Note: the PDK is modified. The flow below ran on ASAP7 with modified .lib files, in which the cells' delays, pin capacitances and power were randomly rescaled. The results are therefore not those of the original ASAP7. The other PDK files (.lef, .gds, wire RC) are unchanged.

<file path="src/rtl/uart_rx_fifo.sv">
// Receive buffer between the buart holding register and the CPU read path.
// A three-state drain FSM pops buart into a first-word-fall-through FIFO.
module uart_rx_fifo #(
    parameter int unsigned DEPTH_LOG2 = 4,
    parameter int unsigned RTS_MARGIN = 4
) (
    input  logic                  clk,
    input  logic                  rst,
    input  logic                  uart_valid,
    input  logic [7:0]            uart_data,
    output logic                  uart_rd,
    input  logic                  cpu_rd,
    output logic [7:0]            cpu_data,
    output logic                  cpu_valid,
    output logic [DEPTH_LOG2:0]   level,
    output logic                  full,
    output logic                  rx_ready,
    output logic                  overrun,
    input  logic                  clr_overrun
);

    localparam int unsigned DEPTH = 1 << DEPTH_LOG2;
    localparam int unsigned LVL_W = DEPTH_LOG2 + 1;

    typedef enum logic [1:0] {IDLE, POP, GUARD} state_t;

    state_t                state_q, state_d;
    logic                  uart_rd_q, uart_rd_d;
    logic [DEPTH_LOG2-1:0] wr_ptr_q, wr_ptr_d;
    logic [DEPTH_LOG2-1:0] rd_ptr_q, rd_ptr_d;
    logic [LVL_W-1:0]      level_q, level_d;
    logic                  overrun_q, overrun_d;
    logic [7:0]            mem_q [DEPTH];

    logic fifo_full, fifo_empty, push, pop, drop;

    assign fifo_full  = (level_q == LVL_W'(DEPTH));
    assign fifo_empty = (level_q == '0);

    always_comb begin
        state_d   = state_q;
        uart_rd_d = 1'b0;
        case (state_q)
            IDLE: begin
                if (uart_valid) begin
                    state_d   = POP;
                    uart_rd_d = 1'b1;
                end
            end
            POP:     state_d = GUARD;
            GUARD:   state_d = IDLE;
            default: state_d = IDLE;
        endcase

        // A pop in the same cycle frees a slot, so a full FIFO can still accept
        pop  = cpu_rd && !fifo_empty;
        push = (state_q == POP) && (!fifo_full || pop);
        drop = (state_q == POP) && fifo_full && !pop;

        wr_ptr_d = push ? wr_ptr_q + DEPTH_LOG2'(1) : wr_ptr_q;
        rd_ptr_d = pop  ? rd_ptr_q + DEPTH_LOG2'(1) : rd_ptr_q;

        level_d = level_q;
        case ({push, pop})
            2'b10:   level_d = level_q + LVL_W'(1);
            2'b01:   level_d = level_q - LVL_W'(1);
            default: level_d = level_q;
        endcase

        overrun_d = overrun_q;
        if (drop) begin
            overrun_d = 1'b1;
        end else if (clr_overrun) begin
            overrun_d = 1'b0;
        end
    end

    always_ff @(posedge clk) begin
        if (rst) begin
            state_q   <= IDLE;
            uart_rd_q <= 1'b0;
            wr_ptr_q  <= '0;
            rd_ptr_q  <= '0;
            level_q   <= '0;
            overrun_q <= 1'b0;
        end else begin
            state_q   <= state_d;
            uart_rd_q <= uart_rd_d;
            wr_ptr_q  <= wr_ptr_d;
            rd_ptr_q  <= rd_ptr_d;
            level_q   <= level_d;
            overrun_q <= overrun_d;
        end
    end

    always_ff @(posedge clk) begin
        if (!rst && push) begin
            mem_q[wr_ptr_q] <= uart_data;
        end
    end

    assign uart_rd   = uart_rd_q;
    assign cpu_valid = !fifo_empty;
    assign cpu_data  = fifo_empty ? '0 : mem_q[rd_ptr_q];
    assign level     = level_q;
    assign full      = fifo_full;
    assign rx_ready  = (level_q <= LVL_W'(DEPTH - RTS_MARGIN));
    assign overrun   = overrun_q;

endmodule

</file>
<file path="config.mk">
export PLATFORM = asap7
export DESIGN_NAME = uart_rx_fifo
export DESIGN_NICKNAME = d
export VERILOG_FILES = /design/src/rtl/uart_rx_fifo.sv
export SDC_FILE = /design/constraint.sdc
export NUM_CORES = 1
export LEC_CHECK = 0
export BUFFER_PORTS_ARGS = -buffer_cell BUFx2_ASAP7_75t_R
export CAP_MARGIN = 30
export CORE_MARGIN = 3
export CORE_UTILIZATION = 56
export CORNER = TC
export DETAILED_ROUTE_END_ITERATION = 10
export PLACE_DENSITY = 0.78
export SLEW_MARGIN = 20
export SYNTH_ARGS = -nofsm -noshare
export SYNTH_HDL_FRONTEND = slang
export SYNTH_SLANG_ARGS = --single-unit
export TC_NLDM_LIB_FILES = /design/modified/asap7sc7p5t_AO_RVT_TT_nldm_211120.lib /design/modified/asap7sc7p5t_INVBUF_RVT_TT_nldm_220122.lib /design/modified/asap7sc7p5t_OA_RVT_TT_nldm_211120.lib /design/modified/asap7sc7p5t_SIMPLE_RVT_TT_nldm_211120.lib /design/modified/asap7sc7p5t_SEQ_RVT_TT_nldm_220123.lib
</file>
<file path="constraint.sdc">
# times in ps, capacitances in fF
create_clock -name clk -period 210 [get_ports clk]
set_input_delay 10.5 -clock clk [delete_from_list [all_inputs] [get_ports clk]]
set_output_delay 10.5 -clock clk [all_outputs]
set_load 0.5 [all_outputs]
</file>
<file path="asap7_excerpts/config.mk">
# Some lines of asap7/config.mk
# A value set with ?= is a default, which the design's own settings replace.
export DONT_USE_CELLS          = *x1p*_ASAP7* *xp*_ASAP7*
export DONT_USE_CELLS          += SDF* ICG*
export PLACE_DENSITY ?= 0.60
export MIN_ROUTING_LAYER       ?= M2
export MIN_CLK_ROUTING_LAYER   ?= M4
export MAX_ROUTING_LAYER       ?= M7
</file>
<file path="asap7_excerpts/tech.lef">
# Some lines of asap7/lef/asap7_tech_1x_201209.lef
LAYER M1
  TYPE ROUTING ;
  DIRECTION VERTICAL ;
  PITCH 0.036 ;
  WIDTH 0.018 ;
END M1
LAYER M2
  TYPE ROUTING ;
  DIRECTION HORIZONTAL ;
  WIDTH 0.018 ;
  PITCH 0.045 0.036 ;
END M2
LAYER M3
  TYPE ROUTING ;
  DIRECTION VERTICAL ;
  PITCH 0.036 ;
  WIDTH 0.018 ;
END M3
LAYER M4
  TYPE ROUTING ;
  DIRECTION HORIZONTAL ;
  PITCH 0.048 ;
  WIDTH 0.024 ;
END M4
LAYER M5
  TYPE ROUTING ;
  DIRECTION VERTICAL ;
  PITCH 0.048 ;
  WIDTH 0.024 ;
END M5
LAYER M6
  TYPE ROUTING ;
  DIRECTION HORIZONTAL ;
  PITCH 0.064 ;
  WIDTH 0.032 ;
END M6
LAYER M7
  TYPE ROUTING ;
  DIRECTION VERTICAL ;
  PITCH 0.064 ;
  WIDTH 0.032 ;
  TYPE ROUTING ;
  DIRECTION VERTICAL ;
END M7
# Some lines of asap7/lef/asap7sc7p5t_28_R_1x_220121a.lef
SITE asap7sc7p5t
  CLASS CORE ;
  SIZE 0.054 BY 0.270 ;
END asap7sc7p5t
</file>
<file path="asap7_excerpts/setRC.tcl">
# Some lines of asap7/setRC.tcl
# kohm/um and fF/um, for estimates until the routed wires are extracted.
set_layer_rc -layer M2 -resistance 4.62311E-02 -capacitance 1.84542E-01
set_layer_rc -layer M3 -resistance 3.63251E-02 -capacitance 1.53955E-01
set_layer_rc -layer M4 -resistance 2.03083E-02 -capacitance 1.89434E-01
set_layer_rc -layer M5 -resistance 1.93005E-02 -capacitance 1.71593E-01
set_layer_rc -layer M6 -resistance 1.18619E-02 -capacitance 1.76146E-01
set_layer_rc -layer M7 -resistance 1.25311E-02 -capacitance 1.47030E-01
set_wire_rc -signal -resistance 3.23151E-02 -capacitance 1.73323E-01
set_wire_rc -clock -resistance 5.13971E-02 -capacitance 1.44549E-01
</file>
<file path="asap7_excerpts/modified/cells.lib">
/* Modified .lib (not the original ASAP7 values) */
/* An excerpt, not the whole library; the values are the modified ones that the flow read. It holds,
   for a selection of cell families, the type with the most total area after synthesis of run 1.
   Some cells of the worst setup path after synthesis of run 1 are included. Some of that path's
   arcs have their delay table, with only the index points near the path's slews and loads. Of an
   arc's conditions, only those that set its delay on the path are kept. Further tables are
   examples, with their first few index points only. Units and nominal conditions, the same in each
   file, are given once. Other cells, attributes and tables are omitted. */
/* /design/modified/asap7sc7p5t_AO_RVT_TT_nldm_211120.lib (modified) */
library (asap7sc7p5t_AO_RVT_TT_nldm_211120) {
  delay_model : table_lookup;
  capacitive_load_unit (1,ff);
  leakage_power_unit : "1pW";
  time_unit : "1ps";
  voltage_unit : "1V";
  nom_voltage : 0.7;
  lu_table_template (delay_template_7x7_x1) {
    variable_1 : input_net_transition;
    variable_2 : total_output_net_capacitance;
  }
  cell (AO21x1_ASAP7_75t_R) {
    area : 0.08748;
    leakage_power () {
      value : 156.52;
    }
    pin (Y) {
      direction : output;
      function : "(A1 * A2) + (B)";
      max_capacitance : 46.08;
    }
    pin (A1) {
      direction : input;
      capacitance : 0.617188;
      rise_capacitance : 0.617188;
      fall_capacitance : 0.607702;
    }
    pin (A2) {
      direction : input;
      capacitance : 0.632722;
      rise_capacitance : 0.632722;
      fall_capacitance : 0.632267;
    }
    pin (B) {
      direction : input;
      capacitance : 0.633518;
      rise_capacitance : 0.626606;
      fall_capacitance : 0.633518;
    }
  }
  cell (AO221x1_ASAP7_75t_R) {
    area : 0.1458;
    pin (Y) {
      direction : output;
      function : "(A1 * A2) + (B1 * B2) + (C)";
      max_capacitance : 46.08;
      timing () {
        related_pin : "B1";
        timing_sense : positive_unate;
        timing_type : combinational;
        when : "(A1 * !A2 * B2 * !C)";
        cell_rise (delay_template_7x7_x1) {
          index_1 ("20, 40");
          index_2 ("1.44, 2.88, 5.76");
          values ( \
            "20.4079, 24.6071, 32.2976", \
            "24.1104, 28.3308, 36.0413" \
          );
        }
      }
    }
    pin (A1) {
      direction : input;
      capacitance : 0.52382;
      rise_capacitance : 0.516062;
      fall_capacitance : 0.52382;
    }
    pin (A2) {
      direction : input;
      capacitance : 0.485743;
      rise_capacitance : 0.483285;
      fall_capacitance : 0.485743;
    }
    pin (B1) {
      direction : input;
      capacitance : 0.574798;
      rise_capacitance : 0.574586;
      fall_capacitance : 0.574798;
    }
    pin (B2) {
      direction : input;
      capacitance : 0.538299;
      rise_capacitance : 0.538299;
      fall_capacitance : 0.53214;
    }
    pin (C) {
      direction : input;
      capacitance : 0.53464;
      rise_capacitance : 0.52753;
      fall_capacitance : 0.53464;
    }
  }
}
/* /design/modified/asap7sc7p5t_INVBUF_RVT_TT_nldm_220122.lib (modified) */
library (asap7sc7p5t_INVBUF_RVT_TT_nldm_211120) {
  lu_table_template (delay_template_7x7_x1) {
    variable_1 : input_net_transition;
    variable_2 : total_output_net_capacitance;
  }
  cell (BUFx2_ASAP7_75t_R) {
    area : 0.0729;
    leakage_power () {
      value : 133.697;
    }
    pin (Y) {
      direction : output;
      function : "A";
      max_capacitance : 92.16;
      timing () {
        related_pin : "A";
        timing_sense : positive_unate;
        timing_type : combinational;
        cell_rise (delay_template_7x7_x1) {
          index_1 ("5, 10");
          index_2 ("1.44, 2.88, 5.76");
          values ( \
            "13.7113, 16.3958, 21.2332", \
            "15.1506, 17.7786, 22.7047" \
          );
        }
      }
    }
    pin (A) {
      direction : input;
      capacitance : 0.646478;
      rise_capacitance : 0.646478;
      fall_capacitance : 0.646418;
    }
  }
  cell (INVx1_ASAP7_75t_R) {
    area : 0.04374;
    leakage_power () {
      value : 56.7863;
    }
    pin (Y) {
      direction : output;
      function : "!A";
      max_capacitance : 46.08;
      timing () {
        related_pin : "A";
        timing_sense : negative_unate;
        timing_type : combinational;
        cell_fall (delay_template_7x7_x1) {
          index_1 ("10, 20, 40");
          index_2 ("0.72, 1.44, 2.88, 5.76, 11.52");
          values ( \
            "5.55337, 7.31491, 10.6825, 17.3874, 30.7879", \
            "7.27639, 9.6295, 13.2492, 19.9418, 33.4073", \
            "9.55368, 12.8323, 17.6999, 25.2353, 38.6316" \
          );
        }
      }
    }
    pin (A) {
      direction : input;
      capacitance : 0.675722;
      rise_capacitance : 0.675722;
      fall_capacitance : 0.675415;
    }
  }
}
/* /design/modified/asap7sc7p5t_OA_RVT_TT_nldm_211120.lib (modified) */
library (asap7sc7p5t_OA_RVT_TT_nldm_211120) {
  lu_table_template (delay_template_7x7_x1) {
    variable_1 : input_net_transition;
    variable_2 : total_output_net_capacitance;
  }
  power_lut_template (power_template_7x7_x1) {
    variable_1 : input_transition_time;
    variable_2 : total_output_net_capacitance;
  }
  cell (OA211x2_ASAP7_75t_R) {
    area : 0.11664;
    pin (Y) {
      direction : output;
      function : "(A1 * B * C) + (A2 * B * C)";
      max_capacitance : 92.16;
      timing () {
        related_pin : "C";
        timing_sense : positive_unate;
        timing_type : combinational;
        when : "(A1 * A2 * B)";
        cell_fall (delay_template_7x7_x1) {
          index_1 ("5, 10");
          index_2 ("1.44, 2.88");
          values ( \
            "28.1244, 31.2061", \
            "29.3724, 32.4721" \
          );
        }
      }
    }
    pin (A1) {
      direction : input;
      capacitance : 0.405116;
      rise_capacitance : 0.400992;
      fall_capacitance : 0.405116;
    }
    pin (A2) {
      direction : input;
      capacitance : 0.429034;
      rise_capacitance : 0.42882;
      fall_capacitance : 0.429034;
    }
    pin (B) {
      direction : input;
      capacitance : 0.326864;
      rise_capacitance : 0.326864;
      fall_capacitance : 0.321666;
    }
    pin (C) {
      direction : input;
      capacitance : 0.335697;
      rise_capacitance : 0.335697;
      fall_capacitance : 0.32856;
    }
  }
  cell (OA21x2_ASAP7_75t_R) {
    area : 0.10206;
    leakage_power () {
      value : 277.402;
    }
    pin (Y) {
      direction : output;
      function : "(A1 * B) + (A2 * B)";
      max_capacitance : 92.16;
      internal_power () {
        related_pin : "B";
        when : "(!A1 * A2)";
        rise_power (power_template_7x7_x1) {
          index_1 ("5, 10");
          index_2 ("1.44, 2.88");
          values ( \
            "0.133873, 0.140342", \
            "0.131019, 0.137293" \
          );
        }
      }
    }
    pin (A1) {
      direction : input;
      capacitance : 0.460388;
      rise_capacitance : 0.45413;
      fall_capacitance : 0.460388;
    }
    pin (A2) {
      direction : input;
      capacitance : 0.48546;
      rise_capacitance : 0.484657;
      fall_capacitance : 0.48546;
    }
    pin (B) {
      direction : input;
      capacitance : 0.475303;
      rise_capacitance : 0.475303;
      fall_capacitance : 0.469042;
    }
  }
}
/* /design/modified/asap7sc7p5t_SIMPLE_RVT_TT_nldm_211120.lib (modified) */
library (asap7sc7p5t_SIMPLE_RVT_TT_nldm_211120) {
  lu_table_template (delay_template_7x7_x1) {
    variable_1 : input_net_transition;
    variable_2 : total_output_net_capacitance;
  }
  power_lut_template (power_template_7x7_x1) {
    variable_1 : input_transition_time;
    variable_2 : total_output_net_capacitance;
  }
  cell (AND3x1_ASAP7_75t_R) {
    area : 0.08748;
    pin (Y) {
      direction : output;
      function : "(A * B * C)";
      max_capacitance : 46.08;
      timing () {
        related_pin : "B";
        timing_sense : positive_unate;
        timing_type : combinational;
        cell_fall (delay_template_7x7_x1) {
          index_1 ("5, 10");
          index_2 ("0.72, 1.44");
          values ( \
            "7.98677, 9.45148", \
            "8.99806, 10.4689" \
          );
        }
      }
    }
    pin (A) {
      direction : input;
      capacitance : 0.707706;
      rise_capacitance : 0.706922;
      fall_capacitance : 0.707706;
    }
    pin (B) {
      direction : input;
      capacitance : 0.663618;
      rise_capacitance : 0.663618;
      fall_capacitance : 0.649321;
    }
    pin (C) {
      direction : input;
      capacitance : 0.662748;
      rise_capacitance : 0.662748;
      fall_capacitance : 0.647132;
    }
  }
  cell (AND5x2_ASAP7_75t_R) {
    area : 0.2916;
    leakage_power () {
      value : 176.298;
    }
    pin (Y) {
      direction : output;
      function : "(A * B * C * D * E)";
      max_capacitance : 368.64;
    }
    pin (A) {
      direction : input;
      capacitance : 1.1969;
      rise_capacitance : 1.18987;
      fall_capacitance : 1.1969;
    }
    pin (B) {
      direction : input;
      capacitance : 1.13877;
      rise_capacitance : 1.13877;
      fall_capacitance : 1.0978;
    }
    pin (C) {
      direction : input;
      capacitance : 1.17338;
      rise_capacitance : 1.17338;
      fall_capacitance : 1.13162;
    }
    pin (D) {
      direction : input;
      capacitance : 1.13714;
      rise_capacitance : 1.13714;
      fall_capacitance : 1.08802;
    }
    pin (E) {
      direction : input;
      capacitance : 1.12192;
      rise_capacitance : 1.12192;
      fall_capacitance : 1.07472;
    }
  }
  cell (FAx1_ASAP7_75t_R) {
    area : 0.20412;
    leakage_power () {
      value : 210.067;
    }
    pin (CON) {
      direction : output;
      function : "(!A * !B) + (!A * !CI) + (!B * !CI)";
      max_capacitance : 46.08;
      timing () {
        related_pin : "CI";
        timing_sense : negative_unate;
        timing_type : combinational;
        when : "(!A * B)";
        cell_rise (delay_template_7x7_x1) {
          index_1 ("5, 10, 20, 40, 80");
          index_2 ("0.72, 1.44");
          values ( \
            "11.6734, 15.346", \
            "12.6455, 16.3029", \
            "14.5469, 18.2592", \
            "18.5741, 22.4179", \
            "24.2178, 29.3959" \
          );
        }
      }
    }
    pin (SN) {
      direction : output;
      function : "(A * B * !CI) + (A * !B * CI) + (!A * B * CI) + (!A * !B * !CI)";
      max_capacitance : 46.08;
    }
    pin (A) {
      direction : input;
      capacitance : 1.62599;
      rise_capacitance : 1.62273;
      fall_capacitance : 1.62599;
    }
    pin (B) {
      direction : input;
      capacitance : 1.77707;
      rise_capacitance : 1.77632;
      fall_capacitance : 1.77707;
    }
    pin (CI) {
      direction : input;
      capacitance : 1.33007;
      rise_capacitance : 1.32815;
      fall_capacitance : 1.33007;
    }
  }
  cell (NAND2x1_ASAP7_75t_R) {
    area : 0.08748;
    leakage_power () {
      value : 75.7255;
    }
    pin (Y) {
      direction : output;
      function : "(!A) + (!B)";
      max_capacitance : 46.08;
      timing () {
        related_pin : "A";
        timing_sense : negative_unate;
        timing_type : combinational;
        cell_rise (delay_template_7x7_x1) {
          index_1 ("5, 10");
          index_2 ("0.72, 1.44");
          values ( \
            "5.39609, 6.93748", \
            "6.2881, 7.88008" \
          );
        }
      }
      internal_power () {
        related_pin : "B";
        rise_power (power_template_7x7_x1) {
          index_1 ("5, 10, 20");
          index_2 ("0.72, 1.44, 2.88");
          values ( \
            "0.118276, 0.122981, 0.126792", \
            "0.113623, 0.117309, 0.121573", \
            "0.10902, 0.111825, 0.116073" \
          );
        }
      }
    }
    pin (A) {
      direction : input;
      capacitance : 1.25753;
      rise_capacitance : 1.25753;
      fall_capacitance : 1.21154;
    }
    pin (B) {
      direction : input;
      capacitance : 1.25772;
      rise_capacitance : 1.25583;
      fall_capacitance : 1.25772;
    }
  }
  cell (NOR2x1_ASAP7_75t_R) {
    area : 0.08748;
    leakage_power () {
      value : 68.9328;
    }
    pin (Y) {
      direction : output;
      function : "(!A * !B)";
      max_capacitance : 46.08;
      timing () {
        related_pin : "A";
        timing_sense : negative_unate;
        timing_type : combinational;
        cell_rise (delay_template_7x7_x1) {
          index_1 ("5, 10, 20");
          index_2 ("0.72, 1.44");
          values ( \
            "8.26157, 10.759", \
            "9.60001, 12.1172", \
            "11.7251, 14.526" \
          );
        }
      }
    }
    pin (A) {
      direction : input;
      capacitance : 0.951292;
      rise_capacitance : 0.915556;
      fall_capacitance : 0.951292;
    }
    pin (B) {
      direction : input;
      capacitance : 0.966321;
      rise_capacitance : 0.966321;
      fall_capacitance : 0.963974;
    }
  }
  cell (OR3x1_ASAP7_75t_R) {
    area : 0.08748;
    leakage_power () {
      value : 153.119;
    }
    pin (Y) {
      direction : output;
      function : "(A) + (B) + (C)";
      max_capacitance : 46.08;
      timing () {
        related_pin : "B";
        timing_sense : positive_unate;
        timing_type : combinational;
        cell_fall (delay_template_7x7_x1) {
          index_1 ("10, 20");
          index_2 ("0.72, 1.44");
          values ( \
            "22.8565, 25.725", \
            "24.7729, 27.6426" \
          );
        }
      }
    }
    pin (A) {
      direction : input;
      capacitance : 0.745301;
      rise_capacitance : 0.745301;
      fall_capacitance : 0.742659;
    }
    pin (B) {
      direction : input;
      capacitance : 0.696858;
      rise_capacitance : 0.682596;
      fall_capacitance : 0.696858;
    }
    pin (C) {
      direction : input;
      capacitance : 0.697218;
      rise_capacitance : 0.681626;
      fall_capacitance : 0.697218;
    }
  }
  cell (XNOR2x2_ASAP7_75t_R) {
    area : 0.16038;
    leakage_power () {
      value : 309.863;
    }
    pin (Y) {
      direction : output;
      function : "(A * B) + (!A * !B)";
      max_capacitance : 92.16;
      timing () {
        related_pin : "A";
        timing_sense : positive_unate;
        timing_type : combinational;
        when : "B";
        cell_rise (delay_template_7x7_x1) {
          index_1 ("5, 10, 20");
          index_2 ("1.44, 2.88");
          values ( \
            "18.3222, 21.4143", \
            "19.2882, 22.3799", \
            "21.1692, 24.2507" \
          );
        }
      }
    }
    pin (A) {
      direction : input;
      capacitance : 0.865663;
      rise_capacitance : 0.86187;
      fall_capacitance : 0.865663;
    }
    pin (B) {
      direction : input;
      capacitance : 0.83691;
      rise_capacitance : 0.83691;
      fall_capacitance : 0.743835;
    }
  }
}
/* /design/modified/asap7sc7p5t_SEQ_RVT_TT_nldm_220123.lib (modified) */
library (asap7sc7p5t_SEQ_RVT_TT_nldm_220123) {
  lu_table_template (delay_template_7x7) {
    variable_1 : input_net_transition;
    variable_2 : total_output_net_capacitance;
  }
  power_lut_template (passive_power_template_7x1) {
    variable_1 : input_transition_time;
  }
  cell (DFFHQNx1_ASAP7_75t_R) {
    area : 0.2916;
    leakage_power () {
      value : 165.411;
    }
    pin (QN) {
      direction : output;
      function : "IQN";
      max_capacitance : 46.08;
      timing () {
        related_pin : "CLK";
        timing_sense : non_unate;
        timing_type : rising_edge;
        cell_rise (delay_template_7x7) {
          index_1 ("5, 10");
          index_2 ("2.88, 5.76, 11.52");
          values ( \
            "34.623, 42.3414, 56.0496", \
            "35.6281, 43.3455, 57.0537" \
          );
        }
      }
    }
    pin (CLK) {
      direction : input;
      capacitance : 0.469989;
      rise_capacitance : 0.469722;
      fall_capacitance : 0.469989;
      internal_power () {
        when : "(!D * !QN)";
        fall_power (passive_power_template_7x1) {
          index_1 ("5, 10");
          values ( \
            "0.378732, 0.376467" \
          );
        }
      }
    }
    pin (D) {
      direction : input;
      capacitance : 0.553234;
      rise_capacitance : 0.553234;
      fall_capacitance : 0.550149;
    }
    ff (IQN,IQNN) {
      clocked_on : "CLK";
      next_state : "!D";
    }
  }
}
</file>
# results with the modified .lib
## After elaboration in Yosys (flattened, before gate mapping)

Memories as Yosys holds them, arrays and structs flattened. A register that Yosys moved wholly into a read port is not among the register bits.
Index checks and enable logic that the tools add are counted.

| storage, ports and cells | value |
|---|---|
| bits in registers | 17 |
| bits in writable memories | 128 |
| output and inout bits | 18 |
| memories | 1 |

| cells by class | value |
|---|---|
| $add $sub $neg | 4 |
| $lt $le $gt $ge | 1 |
| eq/ne operators | 5 |
| mux-type cells | 11 |
| bitwise operators | 1 |
| reductions and logical operators | 15 |

Memories:

| memory | depth | bits a word | read ports | clocked after memory_dff | wr ports | RTL line | RTL |
|---|---|---|---|---|---|---|---|
| mem_q | 16 | 8 | 1 | 1 | 1 | 33 | `logic [7:0] mem_q [DEPTH];` |

Operators by type and width:

| kind | number |
|---|---|
| case mux 5 bit (2 select lines) | 1 |
| adder 4 x 1 -> 4 bit, second input constant | 2 |
| 2-to-1 mux 4 bit | 2 |
| 2-to-1 mux 8 bit | 1 |
| adder 5 x 1 -> 5 bit, second input constant | 1 |
| == test 5 bit, second input constant | 1 |
| less-or-equal comparator 5 x 4 -> 1 bit, second input constant | 1 |
| logical AND 1 bit | 5 |
| logical NOT 5 bit | 1 |
| 2-to-1 mux 1 bit | 5 |
| subtractor 5 x 1 -> 5 bit, second input constant | 1 |
| == test 2 x 1 -> 1 bit, second input constant | 2 |
| logical NOT 1 bit | 4 |
| case mux 2 bit (2 select lines) | 1 |
| nonzero test 2 bit | 2 |
| == test 2 bit, second input constant | 1 |
| logical NOT 2 bit | 1 |
| 2-to-1 mux 2 bit | 1 |
| != test 2 bit, second input constant | 1 |
| OR reduction 2 bit | 1 |
| logical OR 1 bit | 1 |
| NOT 1 bit | 1 |

## Longest topological paths before layout

Gate-level depths: netlist of run 1.

| logic depth | value |
|---|---|
| depth in word-level cells | 8 |
| mapped depth | 10 |

## Worst setup path after synthesis of run 1

Ideal clock, no wire load.

| timing path | value |
|---|---|
| path type | flip-flop to flip-flop |
| start point | reg level_q[0] (netlist: level[0]) |
| end point | reg level_q[3] (netlist: level[3]) |
| setup time | 2.6 ps |
| arrival time | 223.1 ps |
| required time | 207.4 ps |
| path slack | -15.8 ps |
| stages on the path, launching flop included | 11 |
| period minus slack after synthesis | 225.8 ps |
| cell sequence | DFFHQNx1 > AND4x1 > AO221x1 > INVx1 > FAx1 > INVx1 > FAx1 > INVx1 > OA211x2 > OR3x1 > AND3x1 |

| on the way | value |
|---|---|
| longest elaborated chain between the ends | 7 |
| elaborated cells between the ends (all ways) | 13 |
| those cells by class | 2 x add/sub; 3 x eq/ne; 1 x mux; 7 x reduce/logical |

RTL lines:

| item | RTL line | RTL |
|---|---|---|
| start: declaration | 31 | `logic [LVL_W-1:0] level_q, level_d;` |
| start signal: assignment | 91 | `level_q <= level_d;` |
| logical NOT 5 bit | 38 | `assign fifo_empty = (level_q == '0);` |
| logical NOT 1 bit | 56 | `pop = cpu_rd && !fifo_empty;` |
| logical AND 1 bit | 56 |  |
| logical OR 1 bit | 57 | `push = (state_q == POP) && (!fifo_full \|\| pop);` |
| logical AND 1 bit | 57 |  |
| == test 2 x 1 -> 1 bit or == test 2 bit (tied branches) | 64 | `case ({push, pop})` |
| case mux 5 bit (2 select lines) or nonzero test 2 bit (tied branches) | -- |  |

Several ways; a longest one is shown, not always the timed one.
A chain may end at the register's enable or synchronous reset.

## Cells and area after synthesis of run 1, for the excerpt's cell types

Cells by type:

| library cell | number | area of all instances (um^2) |
|---|---|---|
| DFFHQNx1 | 149 | 43.448 |
| NAND2x1 | 135 | 11.810 |
| OA21x2 | 82 | 8.369 |
| AO21x1 | 85 | 7.436 |
| OA211x2 | 59 | 6.882 |
| NOR2x1 | 69 | 6.036 |
| INVx1 | 86 | 3.762 |
| OR3x1 | 33 | 2.887 |
| BUFx2 | 38 | 2.770 |
| AND5x2 | 6 | 1.750 |
| AND3x1 | 16 | 1.400 |
| FAx1 | 2 | 0.408 |
| XNOR2x2 | 2 | 0.321 |
| AO221x1 | 1 | 0.146 |
| types not in the excerpt (15) | 72 | 8.558 |
| all cells | 835 | 105.982 |

## Cell delays on the worst setup path before layout of run 1

Ideal clock, no wire load.

| launch | value |
|---|---|
| path type | flip-flop to flip-flop |
| clock arrival at the launching flip-flop | 0.0 ps |

Arcs:

| library cell | pins | transitions | slew at the input (ps) | load (fF) | cell delay (ps) | arrival at the output (ps) |
|---|---|---|---|---|---|---|
| DFFHQNx1 | CLK -> QN | rise -> rise | 0.0 | 3.22 | 34.5 | 34.5 |
| AND4x1 | B -> Y | rise -> rise | 23.2 | 4.67 | 27.9 | 62.4 |
| AO221x1 | B1 -> Y | rise -> rise | 26.3 | 2.57 | 24.9 | 87.3 |
| INVx1 | A -> Y | rise -> fall | 18.9 | 5.83 | 19.8 | 107.1 |
| FAx1 | CI -> CON | fall -> rise | 29.8 | 1.35 | 19.8 | 126.9 |
| INVx1 | A -> Y | rise -> fall | 29.3 | 2.02 | 12.8 | 139.7 |
| FAx1 | CI -> CON | fall -> rise | 14.5 | 1.26 | 16.2 | 156.0 |
| INVx1 | A -> Y | rise -> fall | 27.9 | 0.33 | 6.7 | 162.7 |
| OA211x2 | C -> Y | fall -> fall | 6.9 | 1.61 | 28.9 | 191.6 |
| OR3x1 | B -> Y | fall -> fall | 12.3 | 0.65 | 23.0 | 214.7 |
| AND3x1 | B -> Y | fall -> fall | 9.2 | 0.55 | 8.5 | 223.1 |

| at the end point | value |
|---|---|
| arrival time | 223.1 ps |
| required time | 207.4 ps |
| path slack | -15.8 ps |

# results with the modified .lib
==> Implementation_results.wiki, run 1 <==
{| class="wikitable"
! Metric !! Value
|-
| Result of the run || finished, violations left
|-
| Violated checks || negative setup slack
|-
| Placed wire-length estimate after detailed placement || 1340 microns
|-
| Detailed Route Iter0 Violations || 151
|-
| Net switching share of the total power || 38.7%
|-
| Die outline area || 390 sq um
|-
| Class of the tightest hold or removal check || in2reg
|-
| Total power density per cell area || 20,100 nW/um^2
|-
| # nets final || 896
|-
| DR WL/cell || 2.07 microns
|-
| Clock insertion delay at the later pin of the skew report || 71 ps
|-
| Data arrival time of the worst path || 258 ps
|-
| Routed length on M2 || 785 microns
|-
| Port-buffer cells || 30
|-
| Critical Path Sink Type || output port
|-
| Layout Area Growth over Synthesis || 10.2%
|-
| TritonCTS sink count || 149
|-
| Hold Path Sink || rd_ptr_q[0]
|-
| Clk root buf || BUFx4_ASAP7_75t_R
|-
| Fin Setup TNS || -452 ps
|-
| H-Tree Level Count || 4
|-
| Post-route DRC violation count || 0
|-
| M3 routed wirelength || 1030 microns
|-
| Number of flip-flops and latches in the synthesized netlist || 149
|-
| Setup clock skew after layout || 4.95 ps
|-
| IO Count || 31
|-
| Critical Path RT || 200 ps
|-
| Overall global routing resource usage || 6.22%
|-
| Largest cells by area after synthesis || DFFHQNx1_ASAP7_75t_R (41%), NAND2x1_ASAP7_75t_R (11%), OA21x2_ASAP7_75t_R (7.9%)
|-
| Share of synthesized cell area in and, or, nand and nor gates || 25.8%
|-
| Share of layout cells above drive strength 1 || 33.7%
|-
| Dominant combinational cell family by area after synthesis || simple AND/OR/NAND/NOR gates
|-
| Length of routed M4 wiring || 193 microns
|-
| Post-route antenna net violation count || 0
|-
| Number of global-route vias before repair || 6,490
|-
| Synth area leader || DFFHQNx1_ASAP7_75t_R
|-
| Initial core utilization || 57.2%
|-
| Tmin final || 268 ps
|-
| Sequential area share after synthesis || 41.0%
|-
| Total congestion overflow after global routing || 0
|-
| Standard-cell rows || 50
|-
| Crit Path Category || reg2out
|-
| Avg Cell Area, Syn || 0.127 sq um
|-
| Cell depth of the worst hold path || 6
|-
| Core area || 185 sq um
|-
| Die width || 19.8 microns
|-
| Xor-xnor portion of the synthesized cell area || 0.454%
|-
| Fmax || 3.73 GHz
|-
| Adder-cell share of the synthesized area || 0.385%
|-
| Post-Route WL || 2060 microns
|-
| Antenna diode count || 0
|-
| Gate power share || 39.8%
|-
| Mapped Area || 106 sq um
|-
| Syn nets || 850
|-
| Most common cell after layout, fill and taps aside || DFFHQNx1_ASAP7_75t_R
|-
| Source of the worst hold timing path || cpu_rd
|-
| Final Slew Violations || 0
|-
| Switching power || 910 uW
|-
| Reported max-cap violation count || 0
|-
| Drt pass-1 iters || 2
|-
| Type of element launching the critical path || register
|-
| Bufs on Longest Clock Path || 2
|-
| Routability-driven placement congestion ratio || 0.562
|-
| Most frequent cells in the layout || DFFHQNx1_ASAP7_75t_R (148), NAND2x1_ASAP7_75t_R (135), AO21x1_ASAP7_75t_R (85)
|-
| Ratio of routed vias to standard cells || 7.27
|-
| Number of buffers added by the clock tree synthesis step || 17
|-
| Filler instances || 899
|-
| Minimum setup slack in the final design || -58.4 ps
|-
| Vert. Die Dim || 19.8 microns
|-
| Setup slack of the worst register-to-register path || 1 ps
|-
| Clock slew at the register clock pins of the worst setup and hold paths || 14 ps
|-
| Worst slew pin tran || 115 ps
|-
| Max rail drop VDD || 6070 uV
|-
| Routed vias || 7,227
|-
| Max FO, Critical Path || 13
|-
| Clock tree from TritonCTS || done
|-
| Pin count of the biggest net entering global routing || 51
|-
| Final Hold Viols || 0
|-
| Clock group share of total power || 29.0%
|-
| Warnings from Yosys || 1
|-
| Worst reg-to-reg path cell count || 10
|-
| Count of unique library cells instantiated by Yosys || 29
|-
| Normalized max-slew margin || 64.0%
|-
| Setup repair after global routing missed its margin || yes
|-
| Count of endpoints failing setup in the final report || 8
|-
| Number of standard cells after synthesis || 835
|-
| Critical register-to-register path endpoint || level[3]
|-
| Wire length of the first global-routing pass || 3190 microns
|-
| Footprint of the multi-input gates || 51.7 sq um
|-
| Pwr Total || 2.35 mW
|-
| Synthesized-area fraction occupied by ao, oa, aoi and oai cells || 22.1%
|-
| Static Leak || 112 nW
|-
| Synth top area share || 41.0%
|-
| Proportion of power drawn by flip-flops and latches || 31.2%
|-
| FF-to-FF Start || level[3]
|-
| Setup slack after placement || 3.93 ps
|-
| Tcrit/Tclk final || 128%
|-
| P_int || 1.44 mW
|-
| Footprint of the flip-flops and latches || 43.5 sq um
|}
-- Yosys cell counts --
cell type             instances
DFFHQNx1_ASAP7_75t_R        149
NAND2x1_ASAP7_75t_R         135
INVx1_ASAP7_75t_R            86
AO21x1_ASAP7_75t_R           85
OA21x2_ASAP7_75t_R           82
NOR2x1_ASAP7_75t_R           69
OA211x2_ASAP7_75t_R          59
BUFx2_ASAP7_75t_R            38
OR3x1_ASAP7_75t_R            33
AND3x1_ASAP7_75t_R           16
AND2x2_ASAP7_75t_R           13
BUFx3_ASAP7_75t_R            13
BUFx6f_ASAP7_75t_R            8
BUFx12f_ASAP7_75t_R           7
OR5x1_ASAP7_75t_R             7
AND5x2_ASAP7_75t_R            6
AND4x1_ASAP7_75t_R            5
OR4x1_ASAP7_75t_R             5
OR2x2_ASAP7_75t_R             4
OAI21x1_ASAP7_75t_R           3
FAx1_ASAP7_75t_R              2
INVx2_ASAP7_75t_R             2
XNOR2x2_ASAP7_75t_R           2
AND5x1_ASAP7_75t_R            1
AO221x1_ASAP7_75t_R           1
AOI21x1_ASAP7_75t_R           1
INVx4_ASAP7_75t_R             1
OAI22x1_ASAP7_75t_R           1
XOR2x2_ASAP7_75t_R            1
-- repair_timing --
item,4_1_cts,5_1_grt
hold endpoints to repair,147,1
cloned,0,4
setup endpoints to repair,8,63
resized for setup,5,14
hold buffers,31,1
setup buffers,0,3
pin swaps,0,10
-- stage by stage --
stage                     cells  instance area, sq um  util (%)  hold WS, ps
after floorplan             835                   106         -         7.53
after global placement      923                   107      57.9         24.7
after detailed placement    923                   107      57.9         25.6
after CTS                   986                   115      62.1        0.145
after global routing        994                   117      63.1        0.707
final                       994                   117      63.1         1.82
-- flip-flops by register name, indices dropped and copies added, names as in the netlist, named ones only --
register  count
uart_rd       1
overrun       1
level         5
state_q       2
wr_ptr_q      4
rd_ptr_q      4
mem_q       128
-- worst max-delay path by stage --
stage          startpoint           to  slack [ps]  cells past startpoint
2_1_floorplan    level[0]     level[3]          -4                     10
3_3_place_gp     level[3]     level[3]           6                     10
3_5_place_dp     level[3]     level[3]           4                     10
4_1_cts          register  cpu_data[3]         -54                      6
5_1_grt          register  cpu_data[5]         -66                      7
6_report         register  cpu_data[1]         -58                      7
-- logic make-up (layout without fill, tap and decap cells) --
group	after synthesis	after routing
and+or+nand+nor	294	294
AOI/OAI and AO/OA	232	232
buffers and inverters	155	214
DFF	149	149
xor gates and xnor gates	3	3
adders and majority gates	2	2
-- power groups by stage --
stage / Combinational (mW) / Sequential [mW] / Clock [mW]
after floorplan: 0.682 / 0.738 / 0
after global placement: 0.861 / 0.743 / 0
after detailed placement: 0.869 / 0.745 / 0
after CTS: 0.888 / 0.733 / 0.685
after global routing: 0.980 / 0.739 / 0.712
final: 0.937 / 0.734 / 0.682
-- area by class of cell --
class	instances	area share [%]
Clock buffer	27	4.19
Clock inverter	5	0.312
Inverter	89	3.42
Multi-Input combinational cell	531	44.3
Sequential cell	149	37.2
Tap cell	100	2.50
Timing Repair Buffer	93	8.10
-- worst max-delay path: stages (launching register included) --
cell,delay (ps)
DFFHQNx2_ASAP7_75t_R,48
BUFx6f_ASAP7_75t_R,22
BUFx24_ASAP7_75t_R,21
OA211x2_ASAP7_75t_R,24
OR3x1_ASAP7_75t_R,23
OA21x2_ASAP7_75t_R,14
AO21x1_ASAP7_75t_R,15
BUFx3_ASAP7_75t_R,14
-- per-layer routing --
metal	up-vias	share of wire, %	track usage (%)
M7	-	0	0
M6	0	0	0
M5	0	2.7	1.83
M4	36	9.4	1.71
M3	385	50	12.7
M2	3952	38	13.9
M1	2854	-	-
(Power assumes the default switching activity.)
==> inputs of run 2 (changes only) <==
==> constraint.sdc (replaced) <==
# times in ps, capacitances in fF
create_clock -name clk -period 210 [get_ports clk]
set_input_delay 21 -clock clk [delete_from_list [all_inputs] [get_ports clk]]
set_output_delay 21 -clock clk [all_outputs]
set_load 0.5 [all_outputs]
# results with the modified .lib
==> Implementation_results.wiki, run 2 (synthesis results as in run 1) <==
{| class="wikitable"
! Metric !! Value
|-
| Type of element launching the critical path || register (unchanged)
|-
| Setup clock skew after layout || 4.24 ps (was 4.95 ps)
|-
| Final Util || 63.3% (was 63.1%)
|-
| Drt pass-1 iters || 4 (was 2)
|-
| Standard-cell rows || 50 (unchanged)
|-
| Critical path cell sequence || BUFx6f, BUFx16f, NAND2x1, OA211x2, OR3x1, AND3x1, AO21x1, BUFx3 (was BUFx6f, BUFx24, OA211x2, OR3x1, OA21x2, AO21x1, BUFx3)
|-
| Result of the run || finished, violations left (unchanged)
|-
| Number of buffers added by the clock tree synthesis step || 17 (unchanged)
|-
| Ratio of routed vias to standard cells || 7.10 (was 7.27)
|-
| GR Util M2 || 14.1% (was 13.9%)
|-
| Crit Path Category || reg2out (unchanged)
|-
| Core area || 185 sq um (unchanged)
|-
| Setup repair after global routing missed its margin || yes (unchanged)
|-
| Port-buffer cells || 30 (unchanged)
|-
| M4 Use GR || 2.22% (was 1.71%)
|-
| Number of global-route vias before repair || 6,578 (was 6,490)
|-
| # nets final || 901 (was 896)
|-
| Bufs on Longest Clock Path || 2 (unchanged)
|-
| Tmin final || 273 ps (was 268 ps)
|-
| Family with the most delay on the worst path || buffers and inverters (unchanged)
|-
| Critical Path Sink Type || output port (unchanged)
|-
| Wire length of the first global-routing pass || 3210 microns (was 3190 microns)
|-
| Minimum setup slack in the final design || -63.3 ps (was -58.4 ps)
|-
| Static Leak || 112 nW (about the same)
|-
| Routed vias || 7,090 (was 7,227)
|-
| Post-Route WL || 2030 microns (was 2060 microns)
|-
| H-Tree Level Count || 4 (unchanged)
|-
| Die outline area || 390 sq um (unchanged)
|-
| Class of the tightest hold or removal check || in2reg (unchanged)
|-
| Worst slew pin tran || 114 ps (was 115 ps)
|-
| Post-route DRC violation count || 0 (unchanged)
|-
| Vert. Die Dim || 19.8 microns (unchanged)
|-
| DR WL/cell || 2.03 microns (was 2.07 microns)
|-
| Fmax || 3.66 GHz (was 3.73 GHz)
|-
| Pwr Total || 2.36 mW (was 2.35 mW)
|-
| IO Count || 31 (unchanged)
|-
| Clock insertion delay at the later pin of the skew report || 70 ps (was 71 ps)
|-
| Clock slew at the register clock pins of the worst setup and hold paths || 12 ps (was 14 ps)
|-
| Count of endpoints failing setup in the final report || 8 (unchanged)
|-
| Die width || 19.8 microns (unchanged)
|-
| Normalized max-slew margin || 64.5% (was 64.0%)
|-
| Detailed Route Iter0 Violations || 137 (was 151)
|-
| Final Slew Violations || 0 (unchanged)
|-
| Total power density per cell area || 20,100 nW/um^2 (about the same)
|-
| Clk root buf || BUFx4_ASAP7_75t_R (unchanged)
|-
| Reported max-cap violation count || 0 (unchanged)
|-
| Total congestion overflow after global routing || 0 (unchanged)
|-
| Biggest cell delay along the critical path || 42 ps (was 48 ps)
|-
| Filler instances || 912 (was 899)
|-
| Pin count of the biggest net entering global routing || 33 (was 51)
|-
| GRT Max-Usage Layer || M2 (unchanged)
|-
| Most common cell after layout, fill and taps aside || DFFHQNx1_ASAP7_75t_R (unchanged)
|-
| Clock tree from TritonCTS || done (unchanged)
|-
| Overall global routing resource usage || 6.33% (was 6.22%)
|-
| FF-to-FF Start || level[3] (unchanged)
|-
| Placed standard-cell area || 107 sq um (about the same)
|-
| Number of buffers and inverters on the critical path || 3 (unchanged)
|-
| Most frequent cells in the layout || DFFHQNx1_ASAP7_75t_R (148), NAND2x1_ASAP7_75t_R (135), AO21x1_ASAP7_75t_R (85) (unchanged)
|-
| Data arrival time of the worst path || 252 ps (was 258 ps)
|-
| Post-route antenna net violation count || 0 (unchanged)
|-
| Share of layout cells above drive strength 1 || 34.1% (was 33.7%)
|-
| Violated checks || negative setup slack (unchanged)
|-
| Max rail drop VDD || 7080 uV (was 6070 uV)
|-
| Tcrit/Tclk final || 130% (was 128%)
|-
| Routability-driven placement congestion ratio || 0.549 (was 0.562)
|-
| Placed wire-length estimate after detailed placement || 1330 microns (was 1340 microns)
|-
| Initial core utilization || 57.2% (unchanged)
|-
| Source of the worst hold timing path || clr_overrun (was cpu_rd)
|-
| Largest register FFs || 128 (unchanged)
|-
| Most flop-heavy register || mem_q (unchanged)
|-
| Final Hold Viols || 0 (unchanged)
|-
| Antenna diode count || 0 (unchanged)
|-
| TritonCTS sink count || 149 (unchanged)
|-
| M3 usage in global routing || 12.8% (was 12.7%)
|-
| Max FO, Critical Path || 13 (unchanged)
|-
| Final cell area excluding filler cells || 117 sq um (about the same)
|-
| Crit path max-delay cell type || DFFHQNx2_ASAP7_75t_R (unchanged)
|-
| Critical Path RT || 189 ps (was 200 ps)
|-
| Layout Area Growth over Synthesis || 10.5% (was 10.2%)
|}
run 2: cell count changes in the layout (fill, tap and decap cells not counted), moves of 2 or more:
cell | before | now
BUFx12f_ASAP7_75t_R | 1 | 5
BUFx16f_ASAP7_75t_R | 4 | 2
BUFx2_ASAP7_75t_R | 58 | 61
BUFx3_ASAP7_75t_R | 19 | 21
BUFx6f_ASAP7_75t_R | 14 | 18
BUFx8_ASAP7_75t_R | 5 | 2
INVx3_ASAP7_75t_R | 5 | 3
run 2: area by class of cell:
type / instances / area, sq um / area share (%)
Tap cell: 100 / 2.92 / 2.49
Clock inverter: 4 / 0.306 / 0.261
Sequential cell: 149 / 43.5 / 37.1
Timing Repair Buffer: 98 / 9.67 / 8.25
Multi-Input combinational cell: 531 / 51.9 / 44.3
Inverter: 89 / 3.99 / 3.41
Clock buffer: 28 / 4.91 / 4.19
run 2: final timing paths:
path,end,depth (start not counted),slack [ps]
worst min-delay path,overrun,6,7
worst max-delay path,cpu_data[3],8,-63
worst min register to register,uart_rd,1,39
worst max register to register,level[3],10,0.4
run 2: repair_timing:
| item | 4_1_cts | 5_1_grt |
|---|---|---|
| hold endpoints to repair | 141 | 12 |
| setup buffers | 4 | 1 |
| gates resized for setup | 26 | 7 |
| hold buffers | 31 | 3 |
| setup endpoints to repair | 9 | 48 |
| pin swaps | 1 | 2 |
| gates cloned | 4 | 0 |
run 2: layer usage:
layer	wire [microns]	up-vias
M1	-	2864
M2	776	3834
M3	1000	359
M4	201	33
M5	52	0
M6	0	0
M7	0	-
run 2: tightest hold or removal path, cell delays in order:
cell and delay [ps]:
BUFx2_ASAP7_75t_R 11, BUFx2_ASAP7_75t_R 12, BUFx2_ASAP7_75t_R 12, OAI22x1_ASAP7_75t_R 5, BUFx2_ASAP7_75t_R 13, AND2x2_ASAP7_75t_R 9
run 2: through the flow:
stage	hold slack (ps)	setup slack [ps]	setup TNS [ps]	std cells
floorplan	18.0	-3.68	-3.68	835
global placement	35.2	4.83	0	924
detailed placement	35.4	3.80	0	924
CTS	0.181	-64.9	-500	995
global route	3.64	-71.3	-560	999
finish	6.57	-63.3	-486	999
run 2: power breakdown:
part           internal (mW)  switching (mW)  leakage [nW]  total (mW)
Combinational          0.450           0.489          80.6       0.939
Clock                  0.348           0.334          7.34       0.682
Sequential             0.647          0.0891          23.8       0.736
Total                   1.44           0.912           112        2.36
==> inputs of run 3 (changes only) <==
--- a/config.mk
+++ b/config.mk
@@ -14,2 +14,3 @@
 export PLACE_DENSITY = 0.78
+export REMOVE_ABC_BUFFERS = 1
 export SLEW_MARGIN = 20
==> constraint.sdc (replaced) <==
# times in ps, capacitances in fF
create_clock -name clk -period 210 [get_ports clk]
set_input_delay 42 -clock clk [delete_from_list [all_inputs] [get_ports clk]]
set_output_delay 42 -clock clk [all_outputs]
set_load 0.5 [all_outputs]
# results with the modified .lib
==> Implementation_results.wiki, run 3 (synthesis results as in run 1) <==
{| class="wikitable"
! Metric !! Value
|-
| Minimum setup slack in the final design || -79.9 ps (was -63.3 ps)
|-
| Vert. Die Dim || 19.8 microns (unchanged)
|-
| Most common cell after layout, fill and taps aside || DFFHQNx1_ASAP7_75t_R (unchanged)
|-
| Pin count of the biggest net entering global routing || 24 (was 33)
|-
| Largest register FFs || 128 (unchanged)
|-
| Overall global routing resource usage || 6.23% (was 6.33%)
|-
| Layout Area Growth over Synthesis || 10.5% (about the same)
|-
| Setup repair after global routing missed its margin || yes (unchanged)
|-
| Fmax || 3.45 GHz (was 3.66 GHz)
|-
| Worst slew pin tran || 88.1 ps (was 114 ps)
|-
| Critical Path RT || 168 ps (was 189 ps)
|-
| IO Count || 31 (unchanged)
|-
| Data arrival time of the worst path || 248 ps (was 252 ps)
|-
| Share of layout cells above drive strength 1 || 33.3% (was 34.1%)
|-
| Crit Path Category || reg2out (unchanged)
|-
| Routability-driven placement congestion ratio || 0.547 (was 0.549)
|-
| Antenna diode count || 0 (unchanged)
|-
| Worst reg-to-reg path cell count || 10 (unchanged)
|-
| Class of the tightest hold or removal check || in2reg (unchanged)
|-
| Setup clock skew after layout || 4.98 ps (was 4.24 ps)
|-
| Bufs on Longest Clock Path || 2 (unchanged)
|-
| Post-route antenna net violation count || 0 (unchanged)
|-
| Critical register-to-register path endpoint || level[3] (unchanged)
|-
| H-Tree Level Count || 4 (unchanged)
|-
| Port-buffer cells || 30 (unchanged)
|-
| Die width || 19.8 microns (unchanged)
|-
| # nets final || 890 (was 901)
|-
| Post-route DRC violation count || 0 (unchanged)
|-
| Standard-cell rows || 50 (unchanged)
|-
| Die outline area || 390 sq um (unchanged)
|-
| Number of global-route vias before repair || 6,560 (was 6,578)
|-
| Total power density per cell area || 20,500 nW/um^2 (was 20,100 nW/um^2)
|-
| Clock tree from TritonCTS || done (unchanged)
|-
| Final Slew Violations || 0 (unchanged)
|-
| Normalized max-slew margin || 72.5% (was 64.5%)
|-
| Drt pass-1 iters || 4 (unchanged)
|-
| Hold Path Sink || mem_q[7][6] (was overrun)
|-
| Clock insertion delay at the later pin of the skew report || 71 ps (was 70 ps)
|-
| Result of the run || finished, violations left (unchanged)
|-
| Number of buffers added by the clock tree synthesis step || 17 (unchanged)
|-
| Initial core utilization || 57.2% (unchanged)
|-
| Clk root buf || BUFx4_ASAP7_75t_R (unchanged)
|-
| Ratio of routed vias to standard cells || 7.21 (was 7.10)
|-
| DR WL/cell || 2.04 microns (was 2.03 microns)
|-
| Clock slew at the register clock pins of the worst setup and hold paths || 12 ps (about the same)
|-
| Placed wire-length estimate after detailed placement || 1360 microns (was 1330 microns)
|-
| Setup slack of the worst register-to-register path || 2 ps (was 0.4 ps)
|-
| Detailed Route Iter0 Violations || 131 (was 137)
|-
| Core area || 185 sq um (unchanged)
|-
| Cell depth of the worst hold path || 2 (was 6)
|-
| Count of placed standard cells including taps || 938 (was 924)
|-
| Source of the worst hold timing path || uart_data[6] (was clr_overrun)
|-
| Total congestion overflow after global routing || 0 (unchanged)
|-
| Setup slack after placement || -6.73 ps (was 3.80 ps)
|-
| Routed vias || 7,119 (was 7,090)
|-
| Tmin final || 290 ps (was 273 ps)
|-
| Post-Route WL || 2020 microns (was 2030 microns)
|-
| Max FO, Critical Path || 9 (was 13)
|-
| Most flop-heavy register || mem_q (unchanged)
|-
| Count of endpoints failing setup in the final report || 11 (was 8)
|-
| Most frequent cells in the layout || DFFHQNx1_ASAP7_75t_R (148), NAND2x1_ASAP7_75t_R (135), AO21x1_ASAP7_75t_R (85) (unchanged)
|-
| Static Leak || 113 nW (was 112 nW)
|-
| Tcrit/Tclk final || 138% (was 130%)
|-
| Wire length of the first global-routing pass || 3190 microns (was 3210 microns)
|-
| Critical Path Sink Type || output port (unchanged)
|-
| FF-to-FF Start || level[3] (unchanged)
|-
| Reported max-cap violation count || 0 (unchanged)
|-
| Max rail drop VDD || 7010 uV (was 7080 uV)
|-
| Final Non-Filler Cells || 988 (was 999)
|-
| Violated checks || negative setup slack (unchanged)
|-
| Type of element launching the critical path || register (unchanged)
|-
| TritonCTS sink count || 149 (unchanged)
|-
| Final Hold Viols || 0 (unchanged)
|}
==> run 3: cell count changes in the layout (fill, tap and decap cells not counted), sizes merged <==
cell / before / now
BUF: 126 / 114
INV: 93 / 94
==> run 3: worst max-delay path by stage <==
| stage | start | to | slack, ps | depth (start not counted) |
|---|---|---|---|---|
| after floorplan | register | cpu_data[6] | -210 | 5 |
| after global placement | register | cpu_data[1] | -5 | 7 |
| after detailed placement | register | cpu_data[0] | -7 | 7 |
| after CTS | register | cpu_data[0] | -79 | 8 |
| after global routing | register | cpu_data[6] | -88 | 8 |
| final | register | cpu_data[6] | -80 | 8 |
==> run 3: power breakdown <==
| group | switching [mW] | internal, mW |
|---|---|---|
| Clock | 0.330 | 0.345 |
| Sequential | 0.0855 | 0.647 |
| Combinational | 0.509 | 0.485 |
| Total | 0.924 | 1.48 |
==> run 3: layer usage <==
metal / GRT usage [%] / up-vias / wire [microns]
M1: - / 2842 / -
M2: 13.4 / 3895 / 754
M3: 12.7 / 345 / 1000
M4: 2.26 / 37 / 208
M5: 1.85 / 0 / 50
M6: 0 / 0 / 0
M7: 0 / - / 0
==> run 3: repair_timing <==
item                                    CTS  global route
endpoints found under the setup margin   11            13
hold buffers                              5             0
gates resized for setup                  24            11
endpoints found under the hold margin     4             0
setup buffers                             6             1
pin swaps                                 3             4
cloned                                    4             2
==> run 3: layout make-up <==
type / instances / area [sq um]
Clock buffer: 27 / 4.83
Clock inverter: 5 / 0.394
Fill cell: 912 / 68.1
Inverter: 89 / 4.04
Multi-Input combinational cell: 531 / 51.9
Sequential cell: 149 / 43.5
Tap cell: 100 / 2.92
Timing Repair Buffer: 87 / 9.58
==> run 3: critical path, stage by stage, from the launching register on <==
cell	delay (ps)
DFFHQNx2_ASAP7_75t_R	39
BUFx12f_ASAP7_75t_R	20
BUFx4_ASAP7_75t_R	26
NAND2x1_ASAP7_75t_R	4
OA211x2_ASAP7_75t_R	25
OR3x1_ASAP7_75t_R	24
AND3x1_ASAP7_75t_R	9
AO21x1_ASAP7_75t_R	14
BUFx3_ASAP7_75t_R	14
==> run 3: metrics by stage <==
stage                     cell area [sq um]  TNS, ps  hold slack, ps  utilization [%]  power [mW]
after global placement                  109    -36.6            37.5             58.7        1.62
after global routing                    117     -734            2.12             63.2        2.49
after floorplan                        99.1    -1836            36.2                -        1.39
final                                   117     -644            5.08             63.2        2.40
after CTS                               116     -654            2.20             62.9        2.38
after detailed placement                109    -48.8            38.4             58.7        1.63
